`src/rtl/shift_sequencer_if.sv`:
```
// ============================================================================
// Module      : shift_sequencer_if
// Description : Control and feedback bundle between the shift sequencer and
//               the 8-bit load/rotate register, plus its requester.
// Revision    : 1.0 - initial release
// ============================================================================
`default_nettype none

interface shift_sequencer_if;
    logic       start;
    logic       stop;
    logic [7:0] load_data;
    logic [1:0] op;
    logic [3:0] num_steps;
    logic [7:0] reg_q;
    logic [7:0] reg_data;
    logic       reg_loadn;
    logic       reg_rotate;
    logic       reg_asright;
    logic       busy;
    logic       done;
    logic [3:0] steps_left;

    // Requester / register-model side
    modport master (
        output start, stop, load_data, op, num_steps, reg_q,
        input  reg_data, reg_loadn, reg_rotate, reg_asright, busy, done, steps_left
    );

    // Sequencer side
    modport slave (
        input  start, stop, load_data, op, num_steps, reg_q,
        output reg_data, reg_loadn, reg_rotate, reg_asright, busy, done, steps_left
    );
endinterface

`default_nettype wire

```
`src/rtl/shift_sequencer.sv`:
```
// ============================================================================
// Module      : shift_sequencer
// Description : Loads a byte into the downstream load/rotate register, then
//               issues N single-bit shift steps at a divided rate.
// Revision    : 1.0 - initial release
// ============================================================================
`default_nettype none

module shift_sequencer #(
    parameter int STEP_DIV = 4,
    parameter int DIV_W    = 8
) (
    input wire logic          clock,
    input wire logic          reset_value,
    shift_sequencer_if.slave  bus
);

    typedef enum logic [1:0] {
        S_IDLE = 2'd0,
        S_LOAD = 2'd1,
        S_RUN  = 2'd2,
        S_DONE = 2'd3
    } state_t;

    localparam logic [DIV_W-1:0] c_div_last = DIV_W'(STEP_DIV - 1);

    state_t           r_state;
    state_t           w_next_state;
    logic [DIV_W-1:0] r_div;
    logic [DIV_W-1:0] w_div_next;
    logic             w_div_term;
    logic [3:0]       r_steps;
    logic [1:0]       r_op;
    logic [3:0]       r_num;
    logic [7:0]       r_data;

    logic       w_step;
    logic [7:0] w_reg_data;
    logic       w_reg_loadn;
    logic       w_reg_rotate;
    logic       w_reg_asright;
    logic       w_busy;
    logic       w_done;

    // A divide-by-one divider degenerates to "every RUN cycle is a step".
    generate
        if (STEP_DIV > 1) begin : g_div_multi
            assign w_div_term = (r_div == c_div_last);
            assign w_div_next = w_div_term ? '0 : r_div + DIV_W'(1);
        end else begin : g_div_single
            assign w_div_term = 1'b1;
            assign w_div_next = '0;
        end
    endgenerate

    always_ff @(posedge clock) begin
        if (reset_value) begin
            r_state <= S_IDLE;
            r_div   <= '0;
            r_steps <= '0;
            r_op    <= '0;
            r_num   <= '0;
            r_data  <= '0;
        end else begin
            r_state <= w_next_state;
            case (r_state)
                S_IDLE: begin
                    if (bus.start) begin
                        r_op   <= bus.op;
                        r_num  <= bus.num_steps;
                        r_data <= bus.load_data;
                    end
                end
                S_LOAD: begin
                    r_div   <= '0;
                    r_steps <= bus.stop ? 4'd0 : r_num;
                end
                S_RUN: begin
                    if (bus.stop) begin
                        r_div   <= '0;
                        r_steps <= '0;
                    end else begin
                        r_div <= w_div_next;
                        if (w_div_term) begin
                            r_steps <= r_steps - 4'd1;
                        end
                    end
                end
                default: begin
                end
            endcase
        end
    end

    always_comb begin
        w_next_state  = r_state;
        w_step        = 1'b0;
        w_reg_data    = bus.reg_q;
        w_reg_loadn   = 1'b0;
        w_reg_rotate  = 1'b0;
        w_reg_asright = 1'b0;
        w_busy        = 1'b0;
        w_done        = 1'b0;
        case (r_state)
            S_IDLE: begin
                if (bus.start) begin
                    w_next_state = S_LOAD;
                end
            end
            S_LOAD: begin
                w_busy     = 1'b1;
                w_reg_data = r_data;
                if (bus.stop) begin
                    w_next_state = S_IDLE;
                end else if (r_num == 4'd0) begin
                    w_next_state = S_DONE;
                end else begin
                    w_next_state = S_RUN;
                end
            end
            S_RUN: begin
                w_busy = 1'b1;
                w_step = w_div_term;
                // Step outputs are already committed, so a concurrent stop
                // still lets this step land.
                if (w_step) begin
                    w_reg_loadn   = 1'b1;
                    w_reg_rotate  = (r_op != 2'b00);
                    w_reg_asright = (r_op == 2'b10);
                end
                if (bus.stop) begin
                    w_next_state = S_IDLE;
                end else if (w_step && (r_steps == 4'd1)) begin
                    w_next_state = S_DONE;
                end
            end
            S_DONE: begin
                w_done       = 1'b1;
                w_next_state = S_IDLE;
            end
            default: begin
                w_next_state = S_IDLE;
            end
        endcase
    end

    assign bus.reg_data    = w_reg_data;
    assign bus.reg_loadn   = w_reg_loadn;
    assign bus.reg_rotate  = w_reg_rotate;
    assign bus.reg_asright = w_reg_asright;
    assign bus.busy        = w_busy;
    assign bus.done        = w_done;
    assign bus.steps_left  = r_steps;

endmodule

`default_nettype wire
```
`src/flat_wrapper.sv`:
```
// flat-port wrapper written by rule: the top's interface ports become plain ports
module shift_sequencer_flat 
#(
    parameter int STEP_DIV = 4,
    parameter int DIV_W    = 8
)
  (clock, reset_value, bus_start, bus_stop, bus_load_data, bus_op, bus_num_steps, bus_reg_q, bus_reg_data, bus_reg_loadn, bus_reg_rotate, bus_reg_asright, bus_busy, bus_done, bus_steps_left);
  shift_sequencer_if bus_i ();
  input wire logic clock;
  input wire logic reset_value;
  input wire logic [$bits(bus_i.start)-1:0] bus_start;
  input wire logic [$bits(bus_i.stop)-1:0] bus_stop;
  input wire logic [$bits(bus_i.load_data)-1:0] bus_load_data;
  input wire logic [$bits(bus_i.op)-1:0] bus_op;
  input wire logic [$bits(bus_i.num_steps)-1:0] bus_num_steps;
  input wire logic [$bits(bus_i.reg_q)-1:0] bus_reg_q;
  output wire logic [$bits(bus_i.reg_data)-1:0] bus_reg_data;
  output wire logic [$bits(bus_i.reg_loadn)-1:0] bus_reg_loadn;
  output wire logic [$bits(bus_i.reg_rotate)-1:0] bus_reg_rotate;
  output wire logic [$bits(bus_i.reg_asright)-1:0] bus_reg_asright;
  output wire logic [$bits(bus_i.busy)-1:0] bus_busy;
  output wire logic [$bits(bus_i.done)-1:0] bus_done;
  output wire logic [$bits(bus_i.steps_left)-1:0] bus_steps_left;
  assign bus_i.start = bus_start;
  assign bus_i.stop = bus_stop;
  assign bus_i.load_data = bus_load_data;
  assign bus_i.op = bus_op;
  assign bus_i.num_steps = bus_num_steps;
  assign bus_i.reg_q = bus_reg_q;
  assign bus_reg_data = bus_i.reg_data;
  assign bus_reg_loadn = bus_i.reg_loadn;
  assign bus_reg_rotate = bus_i.reg_rotate;
  assign bus_reg_asright = bus_i.reg_asright;
  assign bus_busy = bus_i.busy;
  assign bus_done = bus_i.done;
  assign bus_steps_left = bus_i.steps_left;
  shift_sequencer #(.STEP_DIV(STEP_DIV), .DIV_W(DIV_W)) u_core (.clock(clock), .reset_value(reset_value), .bus(bus_i));
endmodule
```
`config.mk`:
```
export PLATFORM = ihp-sg13g2
export DESIGN_NAME = shift_sequencer_flat
export DESIGN_NICKNAME = d
export VERILOG_FILES = /design/src/rtl/shift_sequencer_if.sv /design/src/rtl/shift_sequencer.sv /design/src/flat_wrapper.sv
export SDC_FILE = /design/constraint.sdc
export NUM_CORES = 1
export LEC_CHECK = 0
export BUFFER_PORTS_ARGS = -buffer_cell sg13g2_buf_4
export CAP_MARGIN = 5
export CORE_MARGIN = 20
export CORE_UTILIZATION = 50
export DETAILED_ROUTE_END_ITERATION = 10
export PLACE_DENSITY = 0.79
export SLEW_MARGIN = 20
export SYNTH_ARGS = -nofsm -noshare
export SYNTH_HDL_FRONTEND = slang
export SYNTH_SLANG_ARGS = --single-unit
```
`constraint.sdc`:
```
create_clock -name clock -period 1.2 [get_ports clock]
set_input_delay 0.24 -clock clock [delete_from_list [all_inputs] [get_ports clock]]
set_output_delay 0.24 -clock clock [all_outputs]
set_load 0.02 [all_outputs]
```
==> flow_summary.json, run 1 <==
{
  "hold_start": "reset_value",
  "hold_end": "u_core.r_op[0]",
  "start_util_pct": 53.2,
  "wl_per_cell_um": 20.4,
  "n_tap_cell": 0,
  "r2r_slack_ps": 80,
  "relSlewSlack_pct": 90.8,
  "cp-end-kind": "output pin",
  "crit_type": "reg2out",
  "synth_ff_type": "dfrbpq_1",
  "die_area_mm2": 0.0134,
  "first_pass_iters": 4,
  "mostFrequentLayoutCells": "buf_4, nand2_1, tiehi",
  "drive_gt1_share_pct": 24.5,
  "p_leak_uw": 0.112,
  "reg2reg_depth": 6,
  "numCtsBuffers": 5,
  "setup_ws_ps": -51.6,
  "synth-seq-area-share_pct": 47.7,
  "die_w_um": 116,
  "min_period_ps": 1250,
  "die_y_um": 116,
  "drtIter0Drc": 68,
  "critPathMaxFanout": 4,
  "layout_commonest_cell": "buf_4",
  "finalHoldViolations": 0,
  "crit_required_ps": 960,
  "viasPerCell": 5.34,
  "r2r_start": "u_core.r_div[4]",
  "n_antenna_cell": 0,
  "hpwl_mm": 4.45,
  "avgSynthCellArea_um2": 15.5,
  "post-route-period-util_pct": 104,
  "slowest_delay_ps": 210,
  "setup_viol": 3,
  "ant_nets": 0,
  "post-route-util_pct": 74.1,
  "critPathBufInv": 4,
  "synth_cell_type_count": 30,
  "grt-ovfl-total": 0,
  "slew_viol_final": 0,
  "cp_cell_sequence": "nor4_2, nand4_1, buf_2, buf_2, inv_2, buf_8",
  "status": "finished, violations left",
  "clock_latency_ps": 190,
  "root_buffer": "buf_4",
  "grt_pass1_vias": 1601,
  "yosys_register_bits": 28,
  "io_buffers": 42,
  "worstMarginPinSlew_ps": 231,
  "io_pins": 43,
  "hold_depth": 2,
  "grt_max_degree": 9,
  "cpMaxStageDelayCell": "dfrbpq_2",
  "core_area_mm2": 0.00541,
  "nNetsFinal": 310,
  "tritoncts": "built",
  "antenna_found_initial": 0,
  "place_congestion": 0.516,
  "drv_fanout": 0,
  "track_usage_pct": 6.07,
  "worstPathArrival_ps": 1010,
  "syn_area_mm2": 0.00288,
  "p_per_area_mw_per_mm2": 492,
  "rsz0062_at_grt": "yes",
  "h-tree-depth": 2,
  "rows": 19,
  "violations": "negative setup slack",
  "holdWs_ps": 195,
  "finalWirelength_mm": 5.76,
  "crit_top_cell": "buf_2",
  "area_growth_pct": 39.3,
  "crit_family": "buffers and inverters",
  "grt_pass1_wl_mm": 9.37,
  "maxCapViolations": 0,
  "clock_skew_ps": 2.49,
  "vias": 1507,
  "cts.path.max_buffers": 2,
  "fmaxAchievable_ghz": 0.799,
  "critPathLaunchType": "flip-flop",
  "syn_inst": 186,
  "r2r-end": "u_core.bus.steps_left[0]",
  "yosys_warnings": 1,
  "hold_class": "in2reg",
  "clock-sinks": 28,
  "drc": 0,
  "clk_pin_slew_worst_paths_ps": 50,
  "peakVddDrop_uv": 5040,
  "total_power_uw": 1970
}
[kinds of logic (layout without fill, tap and decap cells)]
| logic type | after synthesis | count (layout) | synth area share (%) |
|---|---|---|---|
| flip-flops | 28 | 28 | 47.7 |
| AO/OA/AOI/OAI | 35 | 35 | 12.5 |
| buffers and inverters | 19 | 88 | 4.54 |
| AND/OR/NAND/NOR | 89 | 89 | 27.0 |
| XOR/XNOR | 6 | 6 | 3.03 |
| other | 1 | 28 | 0.252 |
| multiplexers | 8 | 8 | 5.04 |
[through the flow]
stage / instances / worst slack [ps] / area, µm² / TNS, ps
after global placement: 264 / 97.0 / 3750 / 0
after CTS: 282 / -48.3 / 3970 / -136
after global routing: 282 / -129 / 4010 / -385
after detailed placement: 264 / 80.0 / 3750 / 0
after floorplan: 213 / 131 / 3070 / 0
final: 282 / -51.6 / 4010 / -133
[Yosys cell counts (2+ instances only)]
| master | count | share of area, % |
|---|---|---|
| nor2b_1 | 3 | 0.95 |
| and4_1 | 2 | 1.0 |
| nand3_1 | 5 | 1.6 |
| dfrbpq_1 | 28 | 48 |
| nor2_1 | 13 | 3.3 |
| xnor2_1 | 5 | 2.5 |
| a221oi_1 | 3 | 1.5 |
| a21oi_1 | 18 | 5.7 |
| nor4_1 | 3 | 1.1 |
| nor3_1 | 4 | 1.3 |
| a21o_1 | 6 | 2.6 |
| buf_2 | 3 | 0.95 |
| inv_1 | 11 | 2.1 |
| a22oi_1 | 2 | 0.75 |
| nand2b_1 | 6 | 1.9 |
| mux2_1 | 8 | 5.0 |
| o21ai_1 | 6 | 1.9 |
| buf_1 | 4 | 1.0 |
| nand2_1 | 36 | 9.1 |
| and2_1 | 5 | 1.6 |
| nand4_1 | 5 | 1.9 |
| nand3b_1 | 2 | 0.88 |
[power breakdown]
part / internal [µW] / switching (µW)
Clock: 154 / 184
Combinational: 159 / 147
Sequential: 1310 / 17.6
[per-layer routing]
metal / wire (µm) / vias to the layer above / GRT usage (%)
Metal4: 69 / 0 / 0
Metal1: - / 824 / -
Metal5: 0 / - / 0
Metal3: 2340 / 10 / 9.20
Metal2: 3350 / 673 / 15.9
[sequential cells by signal, summed over array words and instances, names as in the netlist]
register / count
u_core.r_num: 4
u_core.r_data: 8
u_core.r_state: 2
u_core.r_div: 8
u_core.r_op: 2
u_core.bus.steps_left: 4
[area by class of cell]
cell class	count	area, µm²
Clock buffer	5	72.6
Tie cell	28	203
Inverter	11	61.7
Multi-Input combinational cell	138	1400
Timing Repair Buffer	72	891
Fill cell	255	1400
Sequential cell	28	1380
[worst max path at each step]
| stage | start | to | slack [ps] | depth (start not counted) |
|---|---|---|---|---|
| floorplan | u_core.r_state[1] | bus_reg_asright | 130 | 4 |
| global placement | u_core.r_div[3] | bus_reg_asright | 100 | 5 |
| detailed placement | u_core.r_div[3] | bus_reg_asright | 80 | 5 |
| CTS | u_core.r_div[7] | bus_reg_loadn | -50 | 6 |
| global route | u_core.r_div[4] | bus_reg_loadn | -130 | 6 |
| finish | u_core.r_div[4] | bus_reg_loadn | -50 | 6 |
[timing repair]
action	in CTS	in global routing
setup buffers	13	3
setup endpoints to repair	12	19
pin swaps	2	5
resized for setup	14	7
gates cloned	0	0
hold buffers	0	0
[worst register-to-register path, delay by kind of cell, from the launching register on]
family | cells | stage delay (ps)
buffers and inverters | 2 | 240
and+or+nand+nor | 2 | 280
DFF | 1 | 210
AOI/OAI and AO/OA | 2 | 270
No activity file was read; power rests on OpenSTA's default activity.
==> run 2: changes to the inputs <==
--- a/config.mk
+++ b/config.mk
@@ -7,10 +7,11 @@
 export LEC_CHECK = 0
 export BUFFER_PORTS_ARGS = -buffer_cell sg13g2_buf_4
 export CAP_MARGIN = 5
+export CORE_ASPECT_RATIO = 1.5
 export CORE_MARGIN = 20
-export CORE_UTILIZATION = 50
+export CORE_UTILIZATION = 49
 export DETAILED_ROUTE_END_ITERATION = 10
-export PLACE_DENSITY = 0.79
+export PLACE_DENSITY = 0.81
 export SLEW_MARGIN = 20
 export SYNTH_ARGS = -nofsm -noshare
 export SYNTH_HDL_FRONTEND = slang
==> constraint.sdc (replaced) <==
create_clock -name clock -period 1.02 [get_ports clock]
set_input_delay 0.204 -clock clock [delete_from_list [all_inputs] [get_ports clock]]
set_output_delay 0.204 -clock clock [all_outputs]
set_load 0.02 [all_outputs]
==> run 2 against run 1 <==
Against the previous run:
- highest routed layer unchanged
- final area grew 11%
- sequential share of layout area shrank 3.4 points
- global-route usage grew 0.79 points
- combinational power grew 56%
- clock power grew 23%
- clock-buffer cell count is the same
- critical path depth shrank 1
- critical endpoint is now bus_reg_asright
- non-clock buffer count grew 20
- first-iteration DRC count grew 53%
- via count grew 12%
- final cell count grew 7.1%
- the flow still finishes with violations (negative setup slack)
- critical path type unchanged
==> flow_summary.json, run 2 (same netlist as run 1, synthesis figures left out) <==
{
  "layout_commonest_cell": "buf_4",
  "place_area_mm2": 0.00387,
  "numCtsBuffers": 5,
  "tns_ps": -2800,
  "n_antenna_cell": 0,
  "ant_nets": 0,
  "clock_latency_ps": 200,
  "viasPerCell": 5.58,
  "slew_viol_final": 0,
  "hold_class": "in2reg",
  "clock_skew_ps": 3.71,
  "hold_start": "reset_value",
  "peakVddDrop_uv": 6580,
  "crit_type": "reg2out",
  "start_util_pct": 50.8,
  "area_growth_pct": 54.2,
  "rsz0062_at_grt": "yes",
  "io_buffers": 42,
  "root_buffer": "buf_4",
  "wl_per_cell_um": 24.0,
  "hold_end": "u_core.r_op[1]",
  "crit_family": "simple AND/OR/NAND/NOR gates",
  "hold_depth": 2,
  "place_worst_setup_slack_ps": -13.6,
  "die_y_um": 134,
  "first_pass_iters": 4,
  "h-tree-depth": 2,
  "clk_pin_slew_worst_paths_ps": 50,
  "crit_required_ps": 820,
  "holdBufCountCts": 0,
  "drive_gt1_share_pct": 27.5,
  "cts.path.max_buffers": 2,
  "r2r_slack_ps": -180,
  "violations": "negative setup slack",
  "cp-end-kind": "output pin",
  "n_tap_cell": 0,
  "cp_cell_sequence": "nor4_2, nand4_1, buf_4, nor3_2, buf_4",
  "grt_pass1_wl_mm": 10.1,
  "grt_pass1_vias": 1565,
  "tritoncts": "built",
  "grt_max_degree": 9,
  "reg2reg_depth": 6,
  "r2r-end": "u_core.r_state[0]",
  "total_power_uw": 2450,
  "status": "finished, violations left",
  "die_w_um": 103,
  "nNetsFinal": 330,
  "slowest_delay_ps": 200,
  "antenna_found_initial": 0,
  "critPathMaxFanout": 3,
  "p_per_area_mw_per_mm2": 553,
  "io_pins": 43,
  "vias": 1684,
  "cpMaxStageDelayCell": "dfrbpq_2",
  "setup_ws_ps": -184,
  "multi_input_area_mm2": 0.00142,
  "die_area_mm2": 0.0137,
  "relSlewSlack_pct": 92.4,
  "setup_viol": 24,
  "mostFrequentLayoutCells": "buf_4, nand2_1, buf_1",
  "fmaxAchievable_ghz": 0.831,
  "grt-ovfl-total": 0,
  "holdWs_ps": 155,
  "drc": 0,
  "track_usage_pct": 6.86,
  "critPathBufInv": 2,
  "r2r_start": "u_core.r_div[7]",
  "finalWirelength_mm": 7.24,
  "hpwl_mm": 4.98,
  "place_congestion": 0.531,
  "maxCapViolations": 0,
  "min_period_ps": 1200,
  "rows": 24,
  "worstPathArrival_ps": 1000,
  "drv_fanout": 0,
  "p_leak_uw": 0.112,
  "critPathLaunchType": "flip-flop",
  "fillerInstances": 252,
  "clock-sinks": 28,
  "worstMarginPinSlew_ps": 190,
  "core_area_mm2": 0.00566,
  "post-route-period-util_pct": 118,
  "top_regs": "u_core.r_data x8, u_core.r_div x8",
  "regArea_mm2": 0.00138,
  "drtIter0Drc": 104,
  "crit_top_cell": "buf_4",
  "finalHoldViolations": 0,
  "fin_area_mm2": 0.00444
}
==> run 2: cell types whose count changed in the layout (fill, tap and decap cells not counted), sizes merged <==
cell	change
buf	+20
==> run 2: worst max path at each step <==
stage	slack, ps	startpoint	end	cells past startpoint
2_1_floorplan	50	u_core.r_state[1]	bus_reg_rotate	4
3_3_place_gp	-7	u_core.r_div[3]	u_core.r_state[0]	4
3_5_place_dp	-10	u_core.r_div[3]	bus_reg_rotate	5
4_1_cts	-180	u_core.r_div[5]	bus_reg_asright	5
5_1_grt	-260	u_core.r_div[7]	bus_reg_asright	5
6_report	-180	u_core.r_div[7]	bus_reg_asright	5
==> run 2: through the flow <==
step,utilization (%),cells
floorplan,-,213
global placement,68.4,276
detailed placement,68.4,276
global route,78.4,302
finish,78.4,302
CTS,73.5,295
==> run 2: report_power, final <==
part | internal, µW | switching, µW
sequential | 1540 | 23.8
clock | 182 | 235
combinational | 270 | 205
==> run 2: layout make-up <==
class / instances / share of cell area, %
tie: 28 / 4.58
sequential: 28 / 31.1
inverter: 11 / 1.60
clock buffer: 5 / 1.64
timing repair buffer: 92 / 29.1
multi-input combinational: 138 / 32.0
==> run 2: metal layers <==
layer | vias up | track usage, % | wire, µm
Metal1 | 862 | - | -
Metal2 | 754 | 21.0 | 4240
Metal5 | - | 0 | 0
Metal3 | 68 | 8.34 | 2460
Metal4 | 0 | 0 | 528
==> run 2: timing repair <==
item                                    4_1_cts  5_1_grt
gates resized for setup                      16       32
pin swaps                                     5        9
setup buffers                                46       10
endpoints found under the setup margin       17       25
==> run 3: changes to the inputs <==
--- a/config.mk
+++ b/config.mk
@@ -10,8 +10,10 @@
 export CORE_ASPECT_RATIO = 1.5
 export CORE_MARGIN = 20
 export CORE_UTILIZATION = 49
+export CTS_CLUSTER_SIZE = 6
 export DETAILED_ROUTE_END_ITERATION = 10
 export PLACE_DENSITY = 0.81
+export REMOVE_ABC_BUFFERS = 1
 export SLEW_MARGIN = 20
 export SYNTH_ARGS = -nofsm -noshare
 export SYNTH_HDL_FRONTEND = slang
==> run 3 against run 2 <==
Against the previous run:
- the flow still finishes with violations (negative setup slack)
- critical path type unchanged
- die area unchanged
- via count decreased by 2.6%
- power increased by 0.80%
- highest routed layer is now Metal5
- clock skew decreased by 0.83 ps
- register-to-register slack improved by 50 ps
- hold slack improved by 16 ps
- largest cell class unchanged
- routed wire length decreased by 5.8%
- sequential power about the same
- sequential cell count unchanged
- utilization about the same
- non-clock buffer count decreased by 7
- critical path depth unchanged
==> flow_summary.json, run 3 (same netlist as run 1, synthesis figures left out) <==
{
  "antenna_found_initial": 0,
  "grt-ovfl-total": 0,
  "nNetsFinal": 323,
  "clk_pin_slew_worst_paths_ps": 50,
  "clock_latency_ps": 190,
  "multi_input_area_mm2": 0.00152,
  "h-tree-depth": 2,
  "peakVddDrop_uv": 5680,
  "place_inst": 278,
  "grt_max_degree": 9,
  "layout_commonest_cell": "buf_4",
  "ant_nets": 0,
  "fmaxAchievable_ghz": 0.823,
  "holdWs_ps": 171,
  "area_growth_pct": 54.1,
  "mostFrequentLayoutCells": "buf_4, tiehi, buf_1",
  "regArea_mm2": 0.00138,
  "worstMarginPinSlew_ps": 189,
  "first_pass_iters": 4,
  "relSlewSlack_pct": 92.4,
  "setup_ws_ps": -195,
  "root_buffer": "buf_4",
  "io_pins": 43,
  "viasPerCell": 5.56,
  "die_w_um": 103,
  "n_tap_cell": 0,
  "die_area_mm2": 0.0137,
  "crit_path_start": "u_core.r_div[0]",
  "wl_per_cell_um": 23.1,
  "clock_skew_ps": 2.87,
  "rows": 24,
  "io_buffers": 42,
  "p_leak_uw": 0.119,
  "min_period_ps": 1220,
  "violations": "negative setup slack",
  "clock-sinks": 28,
  "numCtsBuffers": 5,
  "place_worst_setup_slack_ps": -28.6,
  "cp-end-kind": "output pin",
  "grt_pass1_vias": 1601,
  "drc": 0,
  "critPathMaxFanout": 4,
  "vias": 1641,
  "fillerInstances": 223,
  "finalWirelength_mm": 6.82,
  "slew_viol_final": 0,
  "r2r-end": "u_core.r_div[7]",
  "place_congestion": 0.546,
  "hpwl_mm": 4.83,
  "rsz0062_at_grt": "yes",
  "critPathCapture": "bus_reg_asright",
  "drive_gt1_share_pct": 35.6,
  "tritoncts": "built",
  "post-route-util_pct": 78.3,
  "final_cells": 295,
  "reg2reg_depth": 7,
  "holdBufCountCts": 0,
  "track_usage_pct": 6.57,
  "grt_pass1_wl_mm": 10.1,
  "drv_fanout": 0,
  "setup_viol": 20,
  "p_per_area_mw_per_mm2": 558,
  "hold_depth": 2,
  "crit_required_ps": 820,
  "worstPathArrival_ps": 1010,
  "cts.path.max_buffers": 2,
  "top_regs": "u_core.r_data x8, u_core.r_div x8",
  "core_area_mm2": 0.00566,
  "crit_type": "reg2out",
  "tns_ps": -2050,
  "hold_class": "in2reg",
  "start_util_pct": 50.8,
  "n_antenna_cell": 0,
  "critPathLaunchType": "flip-flop",
  "maxCapViolations": 0,
  "r2r_slack_ps": -130,
  "die_y_um": 134,
  "post-route-period-util_pct": 119,
  "finalHoldViolations": 0,
  "drtIter0Drc": 105,
  "r2r_start": "u_core.r_state[0]",
  "status": "finished, violations left"
}
-- run 3: timing repair --
| item | CTS | global route |
|---|---|---|
| resized for setup | 27 | 45 |
| endpoints found under the setup margin | 22 | 39 |
| hold endpoints to repair | 0 | 0 |
| pin swaps | 7 | 13 |
| setup buffers | 16 | 6 |
-- run 3: worst min-delay path by stage --
stage | from | end | slack [ps]
global route | bus_num_steps[0] | u_core.r_num[0] | 160
CTS | reset_value | u_core.r_div[0] | 160
global placement | u_core.r_data[2] | u_core.r_data[2] | 290
detailed placement | u_core.r_data[7] | u_core.r_data[7] | 290
floorplan | reset_value | u_core.r_data[0] | 260
finish | reset_value | u_core.r_div[0] | 170
-- run 3: critical path, cell delays in order, from the launching register on --
cell	delay, ps
dfrbpq_1	200
and2_1	140
nand4_1	160
buf_2	130
nor3_2	70
buf_4	120
-- run 3: final cells by class --
class                           instances  share of cell area [%]
Multi-Input combinational cell        138                    34.3
Sequential cell                        28                    31.1
Timing Repair Buffer                   85                    26.9
Tie cell                               28                    4.58
Clock buffer                            5                    1.64
Inverter                               11                    1.51
-- run 3: through the flow --
stage          total power (µW)  area, µm²
6_report                   2470       4430
3_3_place_gp               1930       3890
3_5_place_dp               1930       3890
5_1_grt                    2550       4430
4_1_cts                    2410       4200
2_1_floorplan              1740       3000
-- run 3: power by group --
part	internal [µW]	switching [µW]
combinational	285	217
clock	182	226
sequential	1540	24.7
total	2010	467
-- run 3: per-layer routing --
metal | up-vias | wire length [µm] | GRT usage, %
Metal1 | 855 | - | -
Metal2 | 711 | 3710 | 18.5
Metal3 | 73 | 2570 | 9.10
Metal4 | 2 | 526 | 0.109
Metal5 | - | 15 | 0
